[config.mk]
export PLATFORM = ihp-sg13g2
export DESIGN_NAME = boot_loader_flat
export DESIGN_NICKNAME = d
export VERILOG_FILES = /design/src/rtl/boot_pkg.sv /design/src/rtl/boot_loader_if.sv /design/src/rtl/boot_csum.sv /design/src/rtl/boot_loader.sv /design/src/flat_wrapper.sv
export SDC_FILE = /design/constraint.sdc
export NUM_CORES = 1
export LEC_CHECK = 0
export BUFFER_PORTS_ARGS = -buffer_cell sg13g2_buf_1
export CORE_ASPECT_RATIO = 0.8
export CORE_MARGIN = 35
export CORE_UTILIZATION = 40
export DETAILED_ROUTE_END_ITERATION = 8
export PLACE_DENSITY = 0.57
export SETUP_SLACK_MARGIN = 0.15
export SYNTH_ARGS = -nofsm -noshare
export SYNTH_HDL_FRONTEND = slang
export SYNTH_SLANG_ARGS = --single-unit
export TNS_END_PERCENT = 20
[constraint.sdc]
create_clock -name clk -period 3.91 [get_ports clk]
set_input_delay 0.1955 -clock clk [delete_from_list [all_inputs] [get_ports clk]]
set_output_delay 0.1955 -clock clk [all_outputs]
set_load 0.005 [all_outputs]
[src/rtl/boot_pkg.sv]
// Shared types and constants for the boot loader: FSM state encoding and stream field widths.
// The CHK state exists only when BOOT_CHECKSUM_EN is defined.
package boot_pkg;

    localparam int BYTE_W       = 8;
    localparam int BOOT_LEN_W   = 12;
    localparam int BOOT_LEN_MAX = 4095;

    typedef enum logic [2:0] {
        ST_IDLE,
        ST_LEN_HI,
        ST_LEN_LO,
        ST_DATA_HI,
        ST_DATA_LO,
`ifdef BOOT_CHECKSUM_EN
        ST_CHK,
`endif
        ST_DONE,
        ST_ERR
    } boot_state_t;

endpackage

[src/rtl/boot_loader_if.sv]
// Byte-receiver and program-memory write bus of the boot loader.
// master = the loader, slave = the byte source / program memory side.
interface boot_loader_if
    import boot_pkg::*;
#(
    parameter int ADDR_W = 12,
    parameter int DATA_W = 16
);
    logic [BYTE_W-1:0] rx_data;
    logic              rx_valid;
    logic              rx_ready;
    logic              prog_we;
    logic [ADDR_W-1:0] prog_addr;
    logic [DATA_W-1:0] prog_wdata;

    modport master (
        input  rx_data, rx_valid,
        output rx_ready, prog_we, prog_addr, prog_wdata
    );

    modport slave (
        output rx_data, rx_valid,
        input  rx_ready, prog_we, prog_addr, prog_wdata
    );
endinterface

[src/rtl/boot_csum.sv]
// Modulo-256 byte accumulator for the image checksum (used only with BOOT_CHECKSUM_EN).
// match compares the running sum against the byte currently presented.
module boot_csum
    import boot_pkg::*;
(
    input  logic              clk,
    input  logic              arst,
    input  logic              clear,
    input  logic              add,
    input  logic [BYTE_W-1:0] byte_in,
    output logic              match
);
    logic [BYTE_W-1:0] sum;

    // NOTE: clocked state uses <= so every flop samples pre-edge values regardless of statement order.
    always_ff @(posedge clk or posedge arst) begin
        if (arst) begin
            sum <= '0;
        end else if (clear) begin
            sum <= '0;
        end else if (add) begin
            sum <= sum + byte_in;
        end
    end

    assign match = (sum == byte_in);
endmodule

[src/rtl/boot_loader.sv]
// Boot loader: parses LEN_HI, LEN_LO, N x {WORD_HI, WORD_LO} and writes words to program memory from address 0.
// Optional trailing checksum byte enabled by the BOOT_CHECKSUM_EN macro. DATA_W must be 16.
module boot_loader
    import boot_pkg::*;
#(
    parameter int ADDR_W = 12,
    parameter int DATA_W = 16
)(
    input  logic          clk,
    input  logic          arst,
    input  logic          start,
    boot_loader_if.master bus,
    output logic          bootstrapping,
    output logic          done,
    output logic          err
);
    localparam int LEN_HI_W = BOOT_LEN_W - BYTE_W;

    boot_state_t           state;
    logic [LEN_HI_W-1:0]   len_hi;
    logic [BOOT_LEN_W-1:0] word_total;
    logic [BOOT_LEN_W-1:0] word_cnt;
    logic [BYTE_W-1:0]     data_hi;
    logic                  accepting;
    logic                  we;
    logic [ADDR_W-1:0]     addr;
    logic [DATA_W-1:0]     wdata;
    logic                  rx_fire;
    logic                  can_start;

    assign rx_fire        = bus.rx_valid && accepting;
    assign can_start      = (state == ST_IDLE) || (state == ST_DONE) || (state == ST_ERR);
    assign bus.rx_ready   = accepting;
    assign bus.prog_we    = we;
    assign bus.prog_addr  = addr;
    assign bus.prog_wdata = wdata;

`ifdef BOOT_CHECKSUM_EN
    logic csum_add;
    logic csum_match;

    assign csum_add = rx_fire && ((state == ST_DATA_HI) || (state == ST_DATA_LO));

    boot_csum u_csum (
        .clk     (clk),
        .arst    (arst),
        .clear   (start && can_start),
        .add     (csum_add),
        .byte_in (bus.rx_data),
        .match   (csum_match)
    );
`endif

    // NOTE: datapath registers are reset too, so every output is at a known value as soon as arst asserts.
    always_ff @(posedge clk or posedge arst) begin
        if (arst) begin
            state         <= ST_IDLE;
            len_hi        <= '0;
            word_total    <= '0;
            word_cnt      <= '0;
            data_hi       <= '0;
            accepting     <= 1'b0;
            we            <= 1'b0;
            addr          <= '0;
            wdata         <= '0;
            bootstrapping <= 1'b0;
            done          <= 1'b0;
            err           <= 1'b0;
        end else begin
            we <= 1'b0;
            unique case (state)
                ST_IDLE, ST_DONE, ST_ERR: begin
                    if (start) begin
                        state         <= ST_LEN_HI;
                        word_cnt      <= '0;
                        addr          <= '0;
                        done          <= 1'b0;
                        err           <= 1'b0;
                        bootstrapping <= 1'b1;
                        accepting     <= 1'b1;
                    end
                end
                ST_LEN_HI: begin
                    if (rx_fire) begin
                        if (bus.rx_data[BYTE_W-1:LEN_HI_W] != '0) begin
                            state         <= ST_ERR;
                            err           <= 1'b1;
                            bootstrapping <= 1'b0;
                            accepting     <= 1'b0;
                        end else begin
                            len_hi <= bus.rx_data[LEN_HI_W-1:0];
                            state  <= ST_LEN_LO;
                        end
                    end
                end
                ST_LEN_LO: begin
                    if (rx_fire) begin
                        word_total <= {len_hi, bus.rx_data};
                        if ({len_hi, bus.rx_data} != '0) begin
                            state <= ST_DATA_HI;
                        end else begin
`ifdef BOOT_CHECKSUM_EN
                            state <= ST_CHK;
`else
                            state         <= ST_DONE;
                            done          <= 1'b1;
                            bootstrapping <= 1'b0;
                            accepting     <= 1'b0;
`endif
                        end
                    end
                end
                ST_DATA_HI: begin
                    if (rx_fire) begin
                        data_hi <= bus.rx_data;
                        state   <= ST_DATA_LO;
                    end
                end
                ST_DATA_LO: begin
                    if (rx_fire) begin
                        we       <= 1'b1;
                        wdata    <= DATA_W'({data_hi, bus.rx_data});
                        addr     <= ADDR_W'(word_cnt);
                        word_cnt <= word_cnt + 1'b1;
                        if (word_cnt + 1'b1 == word_total) begin
`ifdef BOOT_CHECKSUM_EN
                            state <= ST_CHK;
`else
                            state         <= ST_DONE;
                            done          <= 1'b1;
                            bootstrapping <= 1'b0;
                            accepting     <= 1'b0;
`endif
                        end else begin
                            state <= ST_DATA_HI;
                        end
                    end
                end
`ifdef BOOT_CHECKSUM_EN
                ST_CHK: begin
                    if (rx_fire) begin
                        bootstrapping <= 1'b0;
                        accepting     <= 1'b0;
                        if (csum_match) begin
                            state <= ST_DONE;
                            done  <= 1'b1;
                        end else begin
                            state <= ST_ERR;
                            err   <= 1'b1;
                        end
                    end
                end
`endif
                default: begin
                    state         <= ST_IDLE;
                    bootstrapping <= 1'b0;
                    accepting     <= 1'b0;
                end
            endcase
        end
    end
endmodule

[src/flat_wrapper.sv]
// flat-port wrapper written by rule: the top's interface ports become plain ports
module boot_loader_flat import boot_pkg::*;
#(
    parameter int ADDR_W = 12,
    parameter int DATA_W = 16
)
  (clk, arst, start, bootstrapping, done, err, bus_rx_data, bus_rx_valid, bus_rx_ready, bus_prog_we, bus_prog_addr, bus_prog_wdata);
  boot_loader_if #(.ADDR_W(ADDR_W), .DATA_W(DATA_W)) bus_i ();
  input  logic clk;
  input  logic arst;
  input  logic start;
  output logic bootstrapping;
  output logic done;
  output logic err;
  input wire logic [$bits(bus_i.rx_data)-1:0] bus_rx_data;
  input wire logic [$bits(bus_i.rx_valid)-1:0] bus_rx_valid;
  output wire logic [$bits(bus_i.rx_ready)-1:0] bus_rx_ready;
  output wire logic [$bits(bus_i.prog_we)-1:0] bus_prog_we;
  output wire logic [$bits(bus_i.prog_addr)-1:0] bus_prog_addr;
  output wire logic [$bits(bus_i.prog_wdata)-1:0] bus_prog_wdata;
  assign bus_i.rx_data = bus_rx_data;
  assign bus_i.rx_valid = bus_rx_valid;
  assign bus_rx_ready = bus_i.rx_ready;
  assign bus_prog_we = bus_i.prog_we;
  assign bus_prog_addr = bus_i.prog_addr;
  assign bus_prog_wdata = bus_i.prog_wdata;
  boot_loader #(.ADDR_W(ADDR_W), .DATA_W(DATA_W)) u_core (.clk(clk), .arst(arst), .start(start), .bus(bus_i), .bootstrapping(bootstrapping), .done(done), .err(err));
endmodule
==> results of run 1 <==
through the flow:
step	cell area (sq um)	hold WS [ns]	power (uW)	util	std cells
4_1_cts	7454	0.1596	2668	0.4818	407
5_1_grt	7454	0.1445	2762	0.4818	407
3_3_place_gp	6655	0.2751	1790	0.4302	381
3_5_place_dp	6655	0.2803	1792	0.4302	381
2_1_floorplan	6387	0.2702	1648	-	329
6_report	7454	0.1637	2641	0.4818	407
worst reg2reg max path: cells and delay by family, from the launching register on:
| kind | cells | stage delay (ns) |
|---|---|---|
| compound gates | 1 | 0.17 |
| simple gates | 5 | 1.17 |
| flops | 1 | 0.26 |
power breakdown:
group | switching [uW] | internal, uW | total (uW)
registers | 83.5 | 1260 | 1340
clock network | 248 | 618 | 867
logic | 214 | 216 | 431
cell families (layout without fill, tap and decap cells):
kind of cell           after synthesis  after routing
XOR/XNOR                            11             11
AND/OR/NAND/NOR                    104            104
flip-flops                          71             71
AO/OA/AOI/OAI                       61             61
buffers and inverters               38            116
multiplexers                        44             44
cell type report:
cell class              count  area [sq um]  share of cell area
multi-input cells         220          2555              0.3427
clock inverters             9         48.99            0.006573
inverters                  17         92.53             0.01241
repair buffers             73         529.8             0.07108
flip-flops and latches     71          3478              0.4666
clock buffers              17         749.3              0.1005
routing by layer:
layer	track usage	up-vias	share of wire
Metal1	-	1371	-
Metal2	0.08952	1192	0.46
Metal4	0	3	0.021
Metal5	0	-	0.0018
Metal3	0.07836	52	0.51
cells in the final DEF (no fill, tap or decap), drive strengths merged, types with 5 or more instances in the layout:
cell and count:
and2 5, nor2 13, mux2 44, inv 26, nor3 7, dfrbpq 71
nand3 23, nor2b 7, nor4 9, nand2 18, xnor2 7, nand4 7
a21oi 11, o21ai 39, buf 90
registers in the layout, summed over array words and instances, names as in the netlist:
name / cells
u_core.bootstrapping: 1
u_core.bus.prog_addr: 12
u_core.bus.prog_wdata: 16
u_core.bus.prog_we: 1
u_core.data_hi: 8
u_core.done: 1
u_core.err: 1
u_core.len_hi: 4
u_core.state: 3
u_core.word_cnt: 12
u_core.word_total: 12
path summary, 6_finish.rpt:
check                                                    start  cells after the start                                   to
max                             u_core.word_cnt[1]$_DFFE_PP0P_                      6          u_core.state[1]$_DFFE_PP0P_
min                                             bus_rx_data[7]                      2     u_core.word_total[7]$_DFFE_PP0P_
max reg2reg                     u_core.word_cnt[1]$_DFFE_PP0P_                      6          u_core.state[1]$_DFFE_PP0P_
min reg2reg                u_core.bus.prog_addr[5]$_DFFE_PP0P_                      2  u_core.bus.prog_addr[5]$_DFFE_PP0P_
max in group asynchronous                                 arst                      6  u_core.bus.prog_addr[1]$_DFFE_PP0P_
min in group asynchronous                                 arst                      2               u_core.err$_DFFE_PP0P_
==> results.yml, run 1 <==
outcome:
  status: "finished with violations"
  violations: "max-fanout violations"
global_routing:
  overflow: 0
  grt_max_degree: 17
  grt_pass1_wl_mm: 18.29
  antenna_found_initial: 0
  gr-usage-all-layers: 0.04177
  grt_pass1_vias: 2742
synthesis:
  yosysTopAreaCell: "dfrbpq_1"
  synth_comb_area_leader: "simple AND/OR/NAND/NOR gates"
  synth.top_cell.area_share: 0.5446
  ys_ff_latch: 71
  synth_most_common_cell: "dfrbpq_1"
  synth-compound-area-share: 0.09317
  ys_warn_count: 1
  synth_top_cells_by_count: "dfrbpq_1, mux2_1, o21ai_1"
  synth.area.top_cells: "dfrbpq_1, mux2_1, o21ai_1, nand3_1, nand2_1"
  synthSimpleGateAreaFrac: 0.1565
  ys_types: 33
  synth.yosys.seq_area_share: 0.5446
  netlist_area_sq_um: 6387
  synth_fp_nets: 341
  ys.flop_type: "dfrbpq_1"
  syn_area_per_cell_sq_um: 19.41
  syn_inst: 329
  synthXorXnorAreaFrac: 0.02500
  muxShareOfSynthArea: 0.1253
clock_network:
  clock_latency_ns: 0.30
  cts_resized: 0
  ctsLongestPathBuffers: 2
  cts.sinks: 71
  cts.htree.levels: 4
  cts_hold_buffers: 0
  cts_setup_buffers: 0
  root_buffer: "buf_8"
  cts_tree: "built"
  cts_made_buffers: 17
  path_clk_slew_ns: 0.03
routing:
  via_per_inst: 6.432
  drt_iter0_drc: 123
  drc: 0
  drt-pass1-iter-count: 4
  totalWireLength_mm: 11.80
  metal2Wirelength_mm: 5.474
  avgRoutedWirePerCell_microns: 29.00
  vias: 2618
  dr_wl_metal4_microns: 243
  drtAntennaViolNets: 0
  wl_metal3_mm: 6.062
pwr:
  ir_drop_uv: 4692
  p_leak_uw: 0.5476
  p_per_area_nw_per_um2: 354.4
critical_path:
  cp-start-kind: "register"
  cpMaxStageDelayCell: "nand4_1"
  end_kind: "register"
  crit_type: "reg2reg"
  worstPathRequired_ns: 4.09
  cp_num_buf_inv: 0
  worst_path_most_repeated_cell: "nand4_1"
  arrival_ns: 1.89
  critical_path_peak_fanout: 8
  cp_top_family: "simple AND/OR/NAND/NOR gates"
  slowest_delay_ns: 0.41
  r2r_slack_ns: 2.20
  cp_cell_sequence: "nand4_1 > nor3_1 > nand4_1 > nand4_1 > nand4_1 > a21o_1"
die:
  core-area_sq_um: 15470
  die_h_microns: 183.0
  initial_core_util: 0.4129
  io_pins: 45
  num_tap_cells: 0
  fp.dieArea_sq_um: 38670
  num_rows: 29
  fp.dieW_microns: 211.3
job:
  max_cap_viol_count: 0
finish:
  drive_gt1_frac: 0.05651
  fin_nets: 412
  n_fill_cell: 881
  antenna_cells: 0
  syn_to_final_growth_pct: 16.70
timing:
  fin_ws_ns: 2.197
  tightest_slew_ns: 0.8322
  finalHoldViolCount: 0
  clock_skew_ns: 0.007214
  timing.fmax_mhz: 583.9
  period_needed_ns: 1.713
  finalSetupViolCount: 0
  tns_ns: 0
  slew_headroom: 0.6681
  drv_fanout: 1
  slew_viol_final: 0
  rsz0062_at_grt: "false"
  fin_crit_sh: 0.4380
placed_design:
  detailedPlacementHpwl_mm: 9.141
  dpl_worst_slack_ns: 2.216
  io_buffers: 44
  place_congestion: 0.5017
worst_hold_path:
  hold_class: "in2reg"
No activity file was read; power rests on OpenSTA's default activity.
==> inputs of run 2 (changes only) <==
PLACE_DENSITY = 0.59   (was 0.57)
clock period = 1.41 ns   (was 3.91 ns; I/O delays follow)
==> results.yml, run 2 (synthesized netlist as in run 1, its figures left out) <==
outcome:
  status: "finished with violations"
  violations: "max-fanout violations"
critical_path:
  cp-start-kind: "register"
  worst_path_most_repeated_cell: "nand4_1"
  cpMaxStageDelayCell: "nor4_2"
  cp_top_family: "simple AND/OR/NAND/NOR gates"
  arrival_ns: 1.46
  critical_path_peak_fanout: 7
  crit_type: "reg2reg"
  cp.depth: 6
  worstPathRequired_ns: 1.57
  end_kind: "register"
  cp_num_buf_inv: 1
  cp_cell_sequence: "nand4_1 > buf_4 > nor4_2 > xnor2_1 > nand4_1 > o21ai_1"
  r2r_cells: 6
  slowest_delay_ns: 0.22
routing:
  drc: 0
  drt_iter0_drc: 110
  totalWireLength_mm: 12.90
  via_per_inst: 6.216
  avgRoutedWirePerCell_microns: 28.66
  drtAntennaViolNets: 0
  drt-pass1-iter-count: 4
  vias: 2797
die:
  core-area_sq_um: 15470
  num_rows: 29
  initial_core_util: 0.4129
  fp.dieArea_sq_um: 38670
  die_h_microns: 183.0
  io_pins: 45
  num_tap_cells: 0
  fp.dieW_microns: 211.3
timing:
  period_needed_ns: 1.299
  rsz0062_at_grt: "true"
  finalHoldViolCount: 0
  fin_crit_sh: 0.9212
  drv_fanout: 1
  finalSetupViolCount: 0
  timing.fmax_mhz: 769.9
  hold_slack_ns: 0.03923
  clock_skew_ns: 0.007504
  slew_headroom: 0.9069
  tightest_slew_ns: 0.2334
  slew_viol_final: 0
  tns_ns: 0
finish:
  drive_gt1_frac: 0.1200
  antenna_cells: 0
  fin_cells: 450
  syn_to_final_growth_pct: 23.86
  design_area_sq_um: 7911
  final_util: 0.5114
  largest_reg_flops: 16
  final_cell_mix: "buf_1, dfrbpq_1, mux2_1"
  final_common_cell: "buf_1"
  fin_nets: 455
global_routing:
  overflow: 0
  gr-usage-all-layers: 0.04501
  grt_max_degree: 17
  grt_pass1_wl_mm: 19.60
  grt_pass1_vias: 2935
  antenna_found_initial: 0
placed_design:
  place_congestion: 0.5034
  io_buffers: 44
  place_area_sq_um: 6947
  dp_cells: 415
  detailedPlacementHpwl_mm: 9.971
clock_network:
  path_clk_slew_ns: 0.03
  cts.sinks: 71
  cts_made_buffers: 17
  cts_tree: "built"
  root_buffer: "buf_8"
  cts.htree.levels: 4
  clock_latency_ns: 0.30
  ctsLongestPathBuffers: 2
worst_hold_path:
  hold_class: "in2async"
pwr:
  combPwrFrac: 0.179
  pwr-share-clk: 0.323
  power_frac_seq: 0.497
  p_per_area_nw_per_um2: 945.6
  swShare: 0.2116
  ir_drop_uv: 6988
  p_leak_uw: 0.5242
  p_int_uw: 5897
  p_switching_uw: 1583
job:
  max_cap_viol_count: 0
[run 2: cell types whose count changed in the layout (fill, tap and decap cells not counted), moves of 2 or more]
cell      before  now
nor4_1         6    3
nor4_2         3    6
buf_2          0   10
buf_8          1    3
buf_1         73  100
dfrbpq_1      71   66
dfrbpq_2       0    5
buf_4          0    4
[run 2: power by group through the flow]
stage / combinational (uW) / clock (uW) / sequential [uW]
4_1_cts: 1350 / 2450 / 3730
3_5_place_dp: 1320 / 0 / 3740
2_1_floorplan: 880 / 0 / 3690
3_3_place_gp: 1310 / 0 / 3730
5_1_grt: 1500 / 2540 / 3770
6_report: 1340 / 2420 / 3720
[run 2: layer usage]
metal | routed length [microns] | vias to the layer above | global-route usage
Metal5 | 0 | - | 0
Metal3 | 6659 | 53 | 0.08445
Metal4 | 196 | 0 | 0
Metal2 | 6042 | 1277 | 0.09643
Metal1 | - | 1467 | -
[run 2: stage by stage]
step	total power, uW	worst slack (ns)
after detailed placement	5062	0.05196
after global placement	5039	0.1113
final	7480	0.1111
after CTS	7529	0.1258
after floorplan	4566	0.1988
after global routing	7804	-0.02401
[run 2: final cells by class]
class | count | area, sq um
Multi-Input combinational cell | 220 | 2609
Timing Repair Buffer | 116 | 921.7
Fill cell | 863 | 7559
Inverter | 17 | 94.35
Clock buffer | 17 | 749.3
Sequential cell | 71 | 3487
Clock inverter | 9 | 48.99
[run 2: path summary, 6_finish.rpt]
path | slack, ns | from | to
max | 0.11 | u_core.word_cnt[0]$_DFFE_PP0P_ | u_core.done$_DFFE_PP0P_
min | 0.04 | arst | u_core.data_hi[0]$_DFFE_PP0P_
max reg2reg | 0.11 | u_core.word_cnt[0]$_DFFE_PP0P_ | u_core.done$_DFFE_PP0P_
min reg2reg | 0.28 | u_core.bus.prog_addr[9]$_DFFE_PP0P_ | u_core.bus.prog_addr[9]$_DFFE_PP0P_
max in group asynchronous | 0.89 | arst | u_core.bus.prog_wdata[6]$_DFFE_PP0P_
min in group clk | 0.12 | bus_rx_data[7] | u_core.data_hi[7]$_DFFE_PP0P_
[run 2: timing repair]
item	CTS	global route
gates resized for setup	10	13
endpoints found under the setup margin	4	67
setup buffers	6	3
hold buffers	0	0
pin swaps	7	15
==> inputs of run 3 (changes only) <==
CORE_ASPECT_RATIO = 0.7   (was 0.8)
CORE_MARGIN = not set   (was 35)
==> results.yml, run 3 (synthesized netlist as in run 1, its figures left out) <==
outcome:
  violations: "max-fanout violations"
  status: "finished with violations"
routing:
  totalWireLength_mm: 12.06
  avgRoutedWirePerCell_microns: 26.32
  via_per_inst: 6.004
  vias: 2750
  drtAntennaViolNets: 0
  drt-pass1-iter-count: 4
  drt_iter0_drc: 131
  drc: 0
critical_path:
  cpMaxStageDelayCell: "dfrbpq_2"
  critical_path_peak_fanout: 6
  slowest_delay_ns: 0.22
  cp_cell_sequence: "buf_2 > nand3_1 > xnor2_1 > buf_1 > buf_1 > buf_1 > buf_1 > buf_1 > buf_1 > buf_1 > buf_1 > o21ai_1"
  cp-start-kind: "register"
  end_kind: "register"
  arrival_ns: 1.45
  worst_path_most_repeated_cell: "buf_1"
  cp_num_buf_inv: 9
  worstPathRequired_ns: 1.57
  crit_type: "reg2reg"
  cp_top_family: "buffers and inverters"
worst_hold_path:
  hold_class: "in2async"
timing:
  fin_crit_sh: 0.9099
  tightest_slew_ns: 0.2493
  clock_skew_ns: 0.005256
  period_needed_ns: 1.283
  slew_viol_final: 0
  slew_headroom: 0.9006
  fin_ws_ns: 0.1270
  drv_fanout: 1
  finalSetupViolCount: 0
  rsz0062_at_grt: "true"
  finalHoldViolCount: 0
  hold_slack_ns: 0.04426
  timing.fmax_mhz: 779.4
die:
  io_pins: 45
  die_h_microns: 140.7
  initial_core_util: 0.4152
  num_rows: 27
  fp.dieW_microns: 186.0
  core-area_sq_um: 15380
  fp.dieArea_sq_um: 26180
  num_tap_cells: 0
finish:
  design_area_sq_um: 7994
  syn_to_final_growth_pct: 25.17
  final_util: 0.5197
  antenna_cells: 0
  seqCellArea_sq_um: 3485
  final_cell_mix: "buf_1, dfrbpq_1, mux2_1"
  largest_reg_flops: 16
  fin_nets: 463
  final_common_cell: "buf_1"
  n_fill_cell: 849
  multi_input_area_sq_um: 2605
  drive_gt1_frac: 0.1201
clock_network:
  clock_latency_ns: 0.29
  cts_made_buffers: 17
  cts.htree.levels: 4
  cts.sinks: 71
  root_buffer: "buf_8"
  path_clk_slew_ns: 0.03
  cts_hold_buffers: 0
  cts_tree: "built"
  ctsLongestPathBuffers: 2
global_routing:
  overflow: 0
  grt_pass1_vias: 2992
  grt_pass1_wl_mm: 18.98
  grt_max_degree: 17
  gr-usage-all-layers: 0.06442
  antenna_found_initial: 0
pwr:
  p_switching_uw: 1554
  power_frac_seq: 0.500
  combPwrFrac: 0.175
  p_leak_uw: 0.5136
  p_int_uw: 5908
  ir_drop_uv: 7571
  pwr-share-clk: 0.324
  p_per_area_nw_per_um2: 933.5
  swShare: 0.2082
placed_design:
  place_area_sq_um: 6942
  dpl_worst_slack_ns: -0.01419
  io_buffers: 44
  detailedPlacementHpwl_mm: 9.026
  place_congestion: 0.4619
job:
  max_cap_viol_count: 0
run 3: layout make-up:
cell class,instances,share of cell area
Multi-Input combinational cell,220,0.3259
Timing Repair Buffer,124,0.1262
Inverter,17,0.01203
Clock buffer,17,0.09374
Sequential cell,71,0.4360
Clock inverter,9,0.006128
run 3: path summary, 6_finish.rpt:
kind                                                startpoint                                   to  slack [ns]  cells after the start
min in group clk                                bus_rx_data[7]        u_core.data_hi[7]$_DFFE_PP0P_        0.05                      2
max reg2reg                     u_core.word_cnt[1]$_DFFE_PP0P_       u_core.word_cnt[3]$_DFFE_PP0P_        0.13                     12
min reg2reg                u_core.bus.prog_addr[1]$_DFFE_PP0P_  u_core.bus.prog_addr[1]$_DFFE_PP0P_        0.28                      2
max                             u_core.word_cnt[1]$_DFFE_PP0P_       u_core.word_cnt[3]$_DFFE_PP0P_        0.13                     12
max in group asynchronous                                 arst       u_core.word_cnt[6]$_DFFE_PP0P_        0.89                      4
min                                                       arst        u_core.data_hi[0]$_DFFE_PP0P_        0.04                      2
run 3: worst reg2reg max path: stages (launching register included):
cell,delay (ns)
dfrbpq_2,0.22
buf_2,0.10
nand3_1,0.09
xnor2_1,0.13
buf_1,0.08
buf_1,0.06
buf_1,0.07
buf_1,0.07
buf_1,0.06
buf_1,0.06
buf_1,0.06
buf_1,0.06
o21ai_1,0.08
run 3: repair_timing:
item,4_1_cts,5_1_grt
pin swaps,6,9
setup buffers,15,7
endpoints found under the setup margin,24,57
resized for setup,10,10
run 3: power groups by stage:
stage	Sequential, uW	Combinational (uW)	Clock, uW
2_1_floorplan	3690	880	0
3_3_place_gp	3740	1250	0
3_5_place_dp	3750	1270	0
4_1_cts	3730	1300	2450
5_1_grt	3790	1460	2540
6_report	3730	1310	2420
run 3: per-layer routing:
layer,vias to the layer above,routed length (microns),track usage
Metal5,-,0,0
Metal4,0,126,0
Metal3,34,5653,0.1099
Metal2,1235,6275,0.1517
Metal1,1481,-,-
run 3: through the flow:
step	setup TNS, ns	cells	power [uW]
4_1_cts	0	451	7481
6_report	0	458	7463
3_3_place_gp	0	410	4992
5_1_grt	0	458	7797
2_1_floorplan	0	329	4566
3_5_place_dp	-0.01419	410	5023
